`src/rtl/inst_loader.sv`:
```
`timescale 1ns/1ps
// Program loader: turns UART bytes into big-endian 32-bit words and writes them
// to consecutive instruction-RAM addresses until the halt word has been stored.
module inst_loader #(
  parameter int                         NBIT_DATA_LEN = 8,
  parameter int                         len_data      = 32,
  parameter int                         len_addr      = 11,
  parameter logic [NBIT_DATA_LEN-1:0]   CMD_LOAD      = 8'h01,
  parameter logic [len_data-1:0]        HALT_WORD     = 32'hFC000000
) (
  input  logic                     clk,
  input  logic                     reset,
  input  logic                     rx_done_tick,
  input  logic [NBIT_DATA_LEN-1:0] rx_data_in,
  output logic [len_addr-1:0]      addr_mem_inst,
  output logic [len_data-1:0]      ins_to_mem,
  output logic                     wr_ram_inst,
  output logic                     loading,
  output logic                     load_done,
  output logic                     load_err,
  output logic [len_addr:0]        word_count
);

  typedef enum logic [2:0] {S_IDLE, S_RECV, S_WRITE, S_DONE, S_ERR} state_t;

  localparam logic [len_addr-1:0] ADDR_LAST = '1;

  state_t              state, state_nxt;
  logic [1:0]          byte_cnt;
  logic [len_data-1:0] shift_word;
  logic [len_addr-1:0] addr;
  logic                is_cmd;

  assign is_cmd = rx_done_tick && (rx_data_in == CMD_LOAD);

  // NOTE: sequential state uses non-blocking assignments so every flop samples
  // pre-edge values, independent of process evaluation order.
  always_ff @(posedge clk) begin
    if (!reset) state <= S_IDLE;
    else        state <= state_nxt;
  end

  // NOTE: defaulting every always_comb output first prevents latch inference.
  always_comb begin
    state_nxt = state;
    unique case (state)
      S_IDLE:  if (is_cmd) state_nxt = S_RECV;
      S_RECV:  if (rx_done_tick && byte_cnt == 2'd3) state_nxt = S_WRITE;
      S_WRITE: begin
        if (ins_to_mem == HALT_WORD) state_nxt = S_DONE;
        else if (addr == ADDR_LAST)  state_nxt = S_ERR;
        else                         state_nxt = S_RECV;
      end
      default: ;
    endcase
  end

  always_comb begin
    wr_ram_inst = (state == S_WRITE);
    loading     = (state == S_RECV) || (state == S_WRITE);
    load_done   = (state == S_DONE);
    load_err    = (state == S_ERR);
  end

  // Byte counter wraps 3->0 on entering WRITE, so a tick during WRITE
  // naturally becomes byte 0 of the next word.
  always_ff @(posedge clk) begin
    if (!reset) begin
      byte_cnt      <= '0;
      shift_word    <= '0;
      addr          <= '0;
      addr_mem_inst <= '0;
      ins_to_mem    <= '0;
      word_count    <= '0;
    end else begin
      if (state == S_IDLE && is_cmd) begin
        byte_cnt   <= '0;
        addr       <= '0;
        word_count <= '0;
      end

      if (rx_done_tick && (state == S_RECV || state == S_WRITE)) begin
        shift_word <= {shift_word[len_data-NBIT_DATA_LEN-1:0], rx_data_in};
        byte_cnt   <= byte_cnt + 2'd1;
      end

      if (state == S_RECV && rx_done_tick && byte_cnt == 2'd3) begin
        ins_to_mem    <= {shift_word[len_data-NBIT_DATA_LEN-1:0], rx_data_in};
        addr_mem_inst <= addr;
      end

      if (state == S_WRITE) begin
        word_count <= word_count + 1'b1;
        if (ins_to_mem != HALT_WORD && addr != ADDR_LAST) addr <= addr + 1'b1;
      end
    end
  end

endmodule

```
`config.mk`:
```
export PLATFORM = asap7
export DESIGN_NAME = inst_loader
export DESIGN_NICKNAME = d
export VERILOG_FILES = /design/src/rtl/inst_loader.sv
export SDC_FILE = /design/constraint.sdc
export NUM_CORES = 1
export LEC_CHECK = 0
export ABC_AREA = 1
export BUFFER_PORTS_ARGS = -buffer_cell BUFx2_ASAP7_75t_R
export CORE_MARGIN = 2
export CORE_UTILIZATION = 35
export CORNER = TC
export CTS_CLUSTER_DIAMETER = 30
export CTS_CLUSTER_SIZE = 8
export DETAILED_ROUTE_END_ITERATION = 7
export GPL_ROUTABILITY_DRIVEN = 0
export SLEW_MARGIN = 20
export SYNTH_ARGS = -nofsm -noshare
export SYNTH_HDL_FRONTEND = slang
export SYNTH_SLANG_ARGS = --single-unit
```
`constraint.sdc`:
```
# times in ps, capacitances in fF
create_clock -name clk -period 540 [get_ports clk]
set_clock_uncertainty 5 [all_clocks]
set_input_delay 0 -clock clk [delete_from_list [all_inputs] [get_ports clk]]
set_output_delay 0 -clock clk [all_outputs]
set_load 0.5 [all_outputs]
```
* Word level (Yosys, flattened, before mapping) *
Index checks and enable logic that the tools add are counted.

cells by class
  $add $sub $neg = 3
  multiply operators = 0
  divide/modulo/power cells = 0
  $lt $le $gt $ge = 0
  eq/ne operators = 12
  shift-type cells = 0
  mux-type cells = 12
  bitwise operators = 0
  reductions and logical operators = 13

operators with widths
  kind                                                              number
  11-bit 2-to-1 mux                                                 3
  32-bit == test (second input constant)                            1
  32-bit != test (second input constant)                            1
  12-bit 2-to-1 mux                                                 2
  12-bit by 1-bit adder with 12-bit output (second input constant)  1
  3-bit 2-to-1 mux                                                  4
  11-bit by 1-bit adder with 11-bit output (second input constant)  1
  11-bit == test (second input constant)                            1
  11-bit != test (second input constant)                            1
  3-bit case mux with 3 select lines                                1
  8-bit by 1-bit == test with 1-bit output (second input constant)  1
  1-bit logical AND                                                 7
  3-bit by 2-bit == test with 1-bit output (second input constant)  2
  2-bit 2-to-1 mux                                                  2
  2-bit != test (second input constant)                             2
  2-bit nonzero test                                                2
  3-bit by 1-bit == test with 1-bit output (second input constant)  1
  3-bit == test (second input constant)                             1
  3-bit logical NOT                                                 1
  3-bit AND reduction                                               1
  3-bit nonzero test                                                1
  2-bit by 1-bit adder with 2-bit output (second input constant)    1
  2-bit == test (second input constant)                             1
  1-bit logical OR                                                  1

word-level totals
  flip-flop bits (word level) = 95
  bits in latches = 0
  bits in writable memories = 0
  ROM bits = 0
  bits of input ports = 11
  output and inout bits = 59
  word-level logic and storage cells = 47
  memories kept = 0

* Longest topological paths before layout *
Gate-level depths: netlist (run 1).

  word-level depth = 6
  gate-level depth with buffers = 9
  gate-level depth less buffers = 9

* Worst setup path before layout (run 1) *
No wires, ideal clock.

  path kind = register to register
  start = register addr[0]
  end = register addr[1]
  library setup time = 21.6 ps
  arrival time = 246.5 ps
  path slack = 266.9 ps
  stages on the path, launching flop included = 9
  period minus slack after synthesis = 273.1 ps
  cells stage by stage = DFFHQNx1 > NOR2x2 > NAND3x2 > NOR3x2 > NAND2x1 > INVx2 > NOR2x2 > NAND2x1 > AOI21x1

between the ends
  word-level cells in the longest chain between the ends = 4
  elaborated cells on any way between the ends = 5
  those cells by class = add/sub: 1; eq/ne: 1; mux: 2; reduce/logical: 1

RTL lines
  element                                                                                           RTL line  RTL
  start, declared                                                                                   31        logic [len_addr-1:0] addr;
  start signal, assigned                                                                            94        if (ins_to_mem != HALT_WORD && addr != ADDR_LAST) addr <= addr + 1'b1;
  parallel branches: the longest is 2 deep, another holds 11-bit by 1-bit adder with 11-bit output  --
  11-bit 2-to-1 mux (*)                                                                             94
  11-bit 2-to-1 mux (*)                                                                             92        if (state == S_WRITE) begin

Mark *: on every way between the ends.
A chain may end at the register's enable or synchronous reset.

* Worst setup path in the final report (run 1) *
  start = register state[2]
  end = register shift_word[0]

between the ends
  word-level cells in the longest chain between the ends = 3
  elaborated cells on any way between the ends = 4
  those cells by class = eq/ne: 2; reduce/logical: 2

RTL lines
  element                                                                                               RTL line  RTL
  start, declared                                                                                       28        state_t state, state_nxt;
  start signal, assigned                                                                                40        else state <= state_nxt;
  3-bit by 1-bit == test with 1-bit output or 3-bit by 2-bit == test with 1-bit output (tied branches)  82        if (rx_done_tick && (state == S_RECV || state == S_WRITE)) begin
  1-bit logical OR (*)                                                                                  82
  1-bit logical AND (*)                                                                                 82
  end signal, assigned                                                                                  83        shift_word <= {shift_word[len_data-NBIT_DATA_LEN-1:0], rx_data_in};
  end, declared                                                                                         30        logic [len_data-1:0] shift_word;

Every way passes the cells marked *; elsewhere a longest branch is shown, timed or not.

==> flow_summary.toml, run 1 <==
[status]
status = "finished, final reports clean"

[cells_and_area]
fin_util_pct = 42.0
nets = 683
drive_above_1_share_pct = 38.4
antennaDiodeCount = 0
area_delta_synth_final_pct = 15.9

[sta]
report.final.hold_viol_count = 0
fin_hold_ws_ps = 8.86
slew_viol_final = 0
final-setup-viol-count = 0
timing.fmax_mhz = 3010
period_share_pct = 61.5
worst_slack_ps = 208
worst-slew-pin-transition_ps = 173
slew_headroom_pct = 45.8
rsz0062_at_grt = "false"
period_minus_slack_ps = 332
final.setup.tns_ps = 0

[synthesis]
synth_commonest_cells = "111 x NAND2x1, 103 x INVx1, 95 x DFFHQNx1"
ys_ff_latch = 95
yosysMostFrequentCell = "NAND2x1"
synth_top_cell_area_share_pct = 39.4
synthSimpleGateAreaFrac_pct = 27.2
synth-main-ff-cell = "DFFHQNx1"
synthAdderAreaFrac_pct = 0
synth.distinct_cells = 30
yosys.area.top_type = "DFFHQNx1"
syn_inst = 580
synth_area_per_cell_um2 = 0.121
seq_area_frac_synth_pct = 39.4
synth_compound_area_share_pct = 22.6
synth_comb_area_leader = "simple AND/OR/NAND/NOR gates"
synth-xor-area-share_pct = 0.684
yosys-top-cells-area = "DFFHQNx1 39%, NAND2x1 14%, OA21x2 8.3%"
syn_nets = 591
synth_area_um2 = 70.4
ys_warn_count = 1
async_reset_ff_share_pct = 0

[clocking]
path_clk_slew_ps = 30
clkLatencyLatePin_ps = 68
ctsHoldBuffers = 34
cts_tree = "done"
cts_max_level = 3
cts-root-buf = "BUFx4"
clock_path_buffers = 2
cts_buffers = 9
postCtsSetupRepairBufs = 0
cts_resized = 0
cts_num_sinks = 95

[setup_path]
critPathLaunchType = "register"
cp_max_fo = 27
path_class = "register to register"
crit_arrival_ps = 383
ff2ff_setup_slack_ps = 208
cp-end-kind = "register"
cp.required_ps = 591

[placement]
portBuffers = 69
hpwl_um = 1080
dp_slack_ps = 215

[global_route]
grt_pass1_wl_um = 2320
grt_max_degree = 53
track_usage_pct = 5.50
gr-total-overflow = 0
grt_pass1_vias = 4693

[route]
wl_um = 1460
drtIter0Drc = 100
drc = 0
wl_m4_um = 86
wl_m2_um = 567
ant_nets = 0
routed_via_density = 6.20
detail_route.first_pass.iterations = 3
m3_length_um = 742
wl_per_cell_um = 1.88
dr_total_vias = 4829

[floorplanning]
dieHeight_um = 18.2
start_util_pct = 36.3
ios = 70
die-area_um2 = 330
rows = 51
core_area_um2 = 194
die_w_um = 18.2

[pwr]
p_per_area_nw_per_um2 = 4590
leakagePower_uw = 0.0827
ir_drop_mv = 1.53

[min_path]
hold_class = "input port to register"

[job]
max_cap_viol_count = 0
-- logic make-up (layout without fill, tap and decap cells) --
group / after synthesis / in the layout
compound gates: 144 / 144
flops: 95 / 95
buf+inv: 136 / 233
simple gates: 202 / 202
xor+xnor: 3 / 3
-- metrics by stage --
| step | cell area [µm²] | std cells | total power [µW] |
|---|---|---|---|
| floorplan | 70.4 | 580 | 222 |
| global placement | 76.5 | 729 | 225 |
| detailed placement | 76.5 | 729 | 225 |
| CTS | 81.5 | 779 | 376 |
| global route | 81.5 | 779 | 383 |
| finish | 81.5 | 779 | 374 |
-- routing by layer --
metal / share of wire (%) / global-route usage (%) / vias up
M7: 0 / 0 / -
M6: 0 / 0 / 0
M5: 4.6 / 2.16 / 0
M4: 5.9 / 1.68 / 64
M3: 51 / 11.7 / 173
M2: 39 / 11.1 / 2580
M1: - / - / 2012
-- cell type report --
class	count	area, µm²
fillers	974	113
multi-input cells	349	35.5
flip-flops and latches	95	27.7
repair buffers	106	7.77
inverters	111	5.02
well taps	102	2.97
clock buffers	12	1.91
clock inverters	4	0.671
-- path summary, 6_finish.rpt --
path	start	end	cells past startpoint
min	rx_done_tick	addr[0]$_SDFF_PN0_	6
max reg2reg	state[2]$_SDFFE_PN0P_	shift_word[0]$_SDFFE_PN0P_	7
min reg2reg	shift_word[1]$_SDFFE_PN0P_	shift_word[9]$_SDFFE_PN0P_	2
max	state[2]$_SDFFE_PN0P_	shift_word[0]$_SDFFE_PN0P_	7
-- state kept, by name (all words and copies together), names as in the netlist --
signal,cells
shift_word,24
ins_to_mem,32
addr,11
state,3
word_count,12
byte_cnt,2
addr_mem_inst,11
-- critical path, cell delays in order (launching register included) --
cell	delay (ps)
DFFHQNx1	71
NAND2x2	31
NOR2x2	33
NOR2x2	24
NOR2x2	43
INVx3	52
OA21x2	34
BUFx2	18
-- cell usage in the layout (no fill, tap or decap), types with 6 or more instances in the layout --
master      n
NAND2x1   111
INVx1     103
BUFx2     103
DFFHQNx1   95
OA21x2     57
OA211x2    43
NOR2x1     41
AOI21x1    17
AND3x1     14
AO21x1     13
NOR2x2      9
AND2x2      9
OAI21x1     9
BUFx4       9
INVx2       6
-- report_power, final --
group | internal [µW] | total [µW] | switching (µW)
combinational | 4.82 | 12.4 | 7.54
clock | 75.7 | 155 | 79.6
sequential | 207 | 207 | 0.0305
Note: power is estimated with default switching activity, not from simulation.
==> run 2, diff against run 1 <==
--- a/config.mk
+++ b/config.mk
@@ -5,7 +5,7 @@
 export SDC_FILE = /design/constraint.sdc
 export NUM_CORES = 1
 export LEC_CHECK = 0
-export ABC_AREA = 1
+export ABC_AREA = 0
 export BUFFER_PORTS_ARGS = -buffer_cell BUFx2_ASAP7_75t_R
 export CORE_MARGIN = 2
 export CORE_UTILIZATION = 35
==> constraint.sdc (replaced) <==
# times in ps, capacitances in fF
create_clock -name clk -period 320 [get_ports clk]
set_clock_uncertainty 5 [all_clocks]
set_input_delay 0 -clock clk [delete_from_list [all_inputs] [get_ports clk]]
set_output_delay 0 -clock clk [all_outputs]
set_load 0.5 [all_outputs]
==> run 2 against run 1 <==
Synthesized cell count down 15%. Global-route usage about the same. Die area shrank 9.6%. Critical path type unchanged. Largest cell class is now registers.
==> flow_summary.toml, run 2 <==
[status]
status = "finished, final reports clean"

[global_route]
use_m2_pct = 12.8
grt_max_degree = 69
grt_pass1_wl_um = 2160
grt_pass1_vias = 4330
use_m3_pct = 9.94
gr-total-overflow = 0
grt.busiest_layer = "M2"
track_usage_pct = 5.52
m4_usage_pct = 2.52

[cells_and_area]
antennaDiodeCount = 0
area_delta_synth_final_pct = 19.2
multiInputGateArea_um2 = 27.6
nFillCells = 871
top_regs = "ins_to_mem (32), shift_word (24), word_count (12)"
final_area_um2 = 73.6
largest_register_ffs = 32
top_register = "ins_to_mem"
nets = 596
final_cell_mix = "99 x BUFx2, 95 x DFFHQNx1, 87 x INVx1"
layout_commonest_cell = "BUFx2"
ff_latch_area_um2 = 27.7
drive_above_1_share_pct = 39.8

[sta]
worst-slew-pin-transition_ps = 155
period_share_pct = 95.8
slew_headroom_pct = 51.6
report.final.hold_viol_count = 0
rsz0062_at_grt = "false"
slew_viol_final = 0
final-setup-viol-count = 0
final.setup.tns_ps = 0
period_minus_slack_ps = 306
timing.fmax_mhz = 3260

[setup_path]
cp_max_fo = 10
critPathLaunchType = "register"
crit_arrival_ps = 353
cp-end-kind = "register"
cp.required_ps = 367
path_class = "register to register"

[clocking]
clock_path_buffers = 2
clkLatencyLatePin_ps = 68
cts_tree = "done"
path_clk_slew_ps = 32
cts_num_sinks = 95
cts-root-buf = "BUFx4"
cts_buffers = 9
cts_resized = 0
ctsHoldBuffers = 30
postCtsSetupRepairBufs = 0
cts_max_level = 3

[synthesis]
synth-main-ff-cell = "DFFHQNx1"
syn_nets = 502
async_reset_ff_share_pct = 0
yosysMostFrequentCell = "DFFHQNx1"
syn_inst = 491
synth_area_um2 = 61.8
yosys.area.top_type = "DFFHQNx1"
synth_commonest_cells = "95 x DFFHQNx1, 87 x INVx1, 73 x OA211x2"
ys_ff_latch = 95
seq_area_frac_synth_pct = 44.9
synth.distinct_cells = 25
synth_top_cell_area_share_pct = 44.9
ys_warn_count = 1
yosys-top-cells-area = "DFFHQNx1 45%, OA211x2 14%, NAND2x1 7.1%"
synth_area_per_cell_um2 = 0.126

[pwr]
p_sw_uw = 148
p_int_uw = 450
leakagePower_uw = 0.0767
switching_share_pct = 24.8
p_per_area_nw_per_um2 = 8140
ir_drop_mv = 2.48
seqPwrFrac_pct = 58.2
power_frac_clock_pct = 38.8
comb_power_share_pct = 3.0

[floorplanning]
die-area_um2 = 299
dieHeight_um = 17.3
ios = 70
start_util_pct = 36.0
rows = 48
core_area_um2 = 171
die_w_um = 17.3

[min_path]
hold_class = "input port to register"

[route]
drc = 0
routed_via_density = 6.72
drtIter0Drc = 94
dr_total_vias = 4613
detail_route.first_pass.iterations = 3
wl_um = 1350
wl_per_cell_um = 1.97
ant_nets = 0

[placement]
placed_area_um2 = 68.6
hpwl_um = 961
portBuffers = 69

[job]
max_cap_viol_count = 0
## run 2: changes by cell type after synthesis, sizes merged, moves of 7 or more
cell / change
OAI21: +7
OA21: -48
INV: -23
AOI21: -13
OA211: +30
NAND2: -64
NOR2: -39
OR3: +36
OR2: +7
AND4: +8
BUF: +9
## run 2: power by group through the flow
stage	Clock [µW]	Sequential [µW]	Combinational, µW
after detailed placement	0	364	13.2
after global placement	0	364	13.1
after global routing	248	348	18.7
after CTS	236	349	17.7
after floorplan	0	364	9.49
final	232	349	17.8
## run 2: cells by family (layout without fill, tap and decap cells)
| logic type | Yosys count | after routing | synth area share, % |
|---|---|---|---|
| AO/OA/AOI/OAI | 124 | 124 | 22.6 |
| XOR/XNOR | 1 | 1 | 0.260 |
| buffers and inverters | 122 | 221 | 10.5 |
| flip-flops | 95 | 95 | 44.9 |
| AND/OR/NAND/NOR | 149 | 149 | 21.7 |
## run 2: layout make-up
type                       count  area share (%)
sequential                    95            37.6
multi-input combinational    274            37.5
timing repair buffer         117            12.0
inverter                      88            5.25
tap                           96            3.80
clock inverter                 6            1.98
clock buffer                  10            1.84
## run 2: final timing paths
path / startpoint / to / slack, ps / cells after the start
max reg2reg: addr[5]$_SDFF_PN0_ / addr[2]$_SDFF_PN0_ / 14 / 4
max: addr[5]$_SDFF_PN0_ / addr[2]$_SDFF_PN0_ / 14 / 4
min: rx_data_in[6] / shift_word[6]$_SDFFE_PN0P_ / 10 / 5
min reg2reg: addr[5]$_SDFF_PN0_ / addr[5]$_SDFF_PN0_ / 53 / 1
## run 2: per-layer routing
layer / routed length, µm / part of all wire (%)
M4: 127 / 9.4
M2: 583 / 43
M7: 0 / 0
M5: 37 / 2.7
M3: 604 / 45
M6: 0 / 0
## run 2: critical path: stages, from the launching register on
cell	delay [ps]
DFFHQNx1	68
OR5x1	59
OR5x1	62
AO221x1	73
OAI22x1	25
## run 2: metrics by stage
stage / power [µW] / util (%) / std cells / setup WS (ps) / hold WS (ps)
2_1_floorplan: 374 / - / 491 / 18.1 / 14.4
5_1_grt: 615 / 42.9 / 686 / 4.02 / 6.40
3_3_place_gp: 378 / 40.0 / 640 / 21.3 / 35.0
3_5_place_dp: 378 / 40.0 / 640 / 17.2 / 35.3
4_1_cts: 602 / 42.9 / 686 / 13.2 / 6.87
6_report: 599 / 42.9 / 686 / 13.5 / 10.3
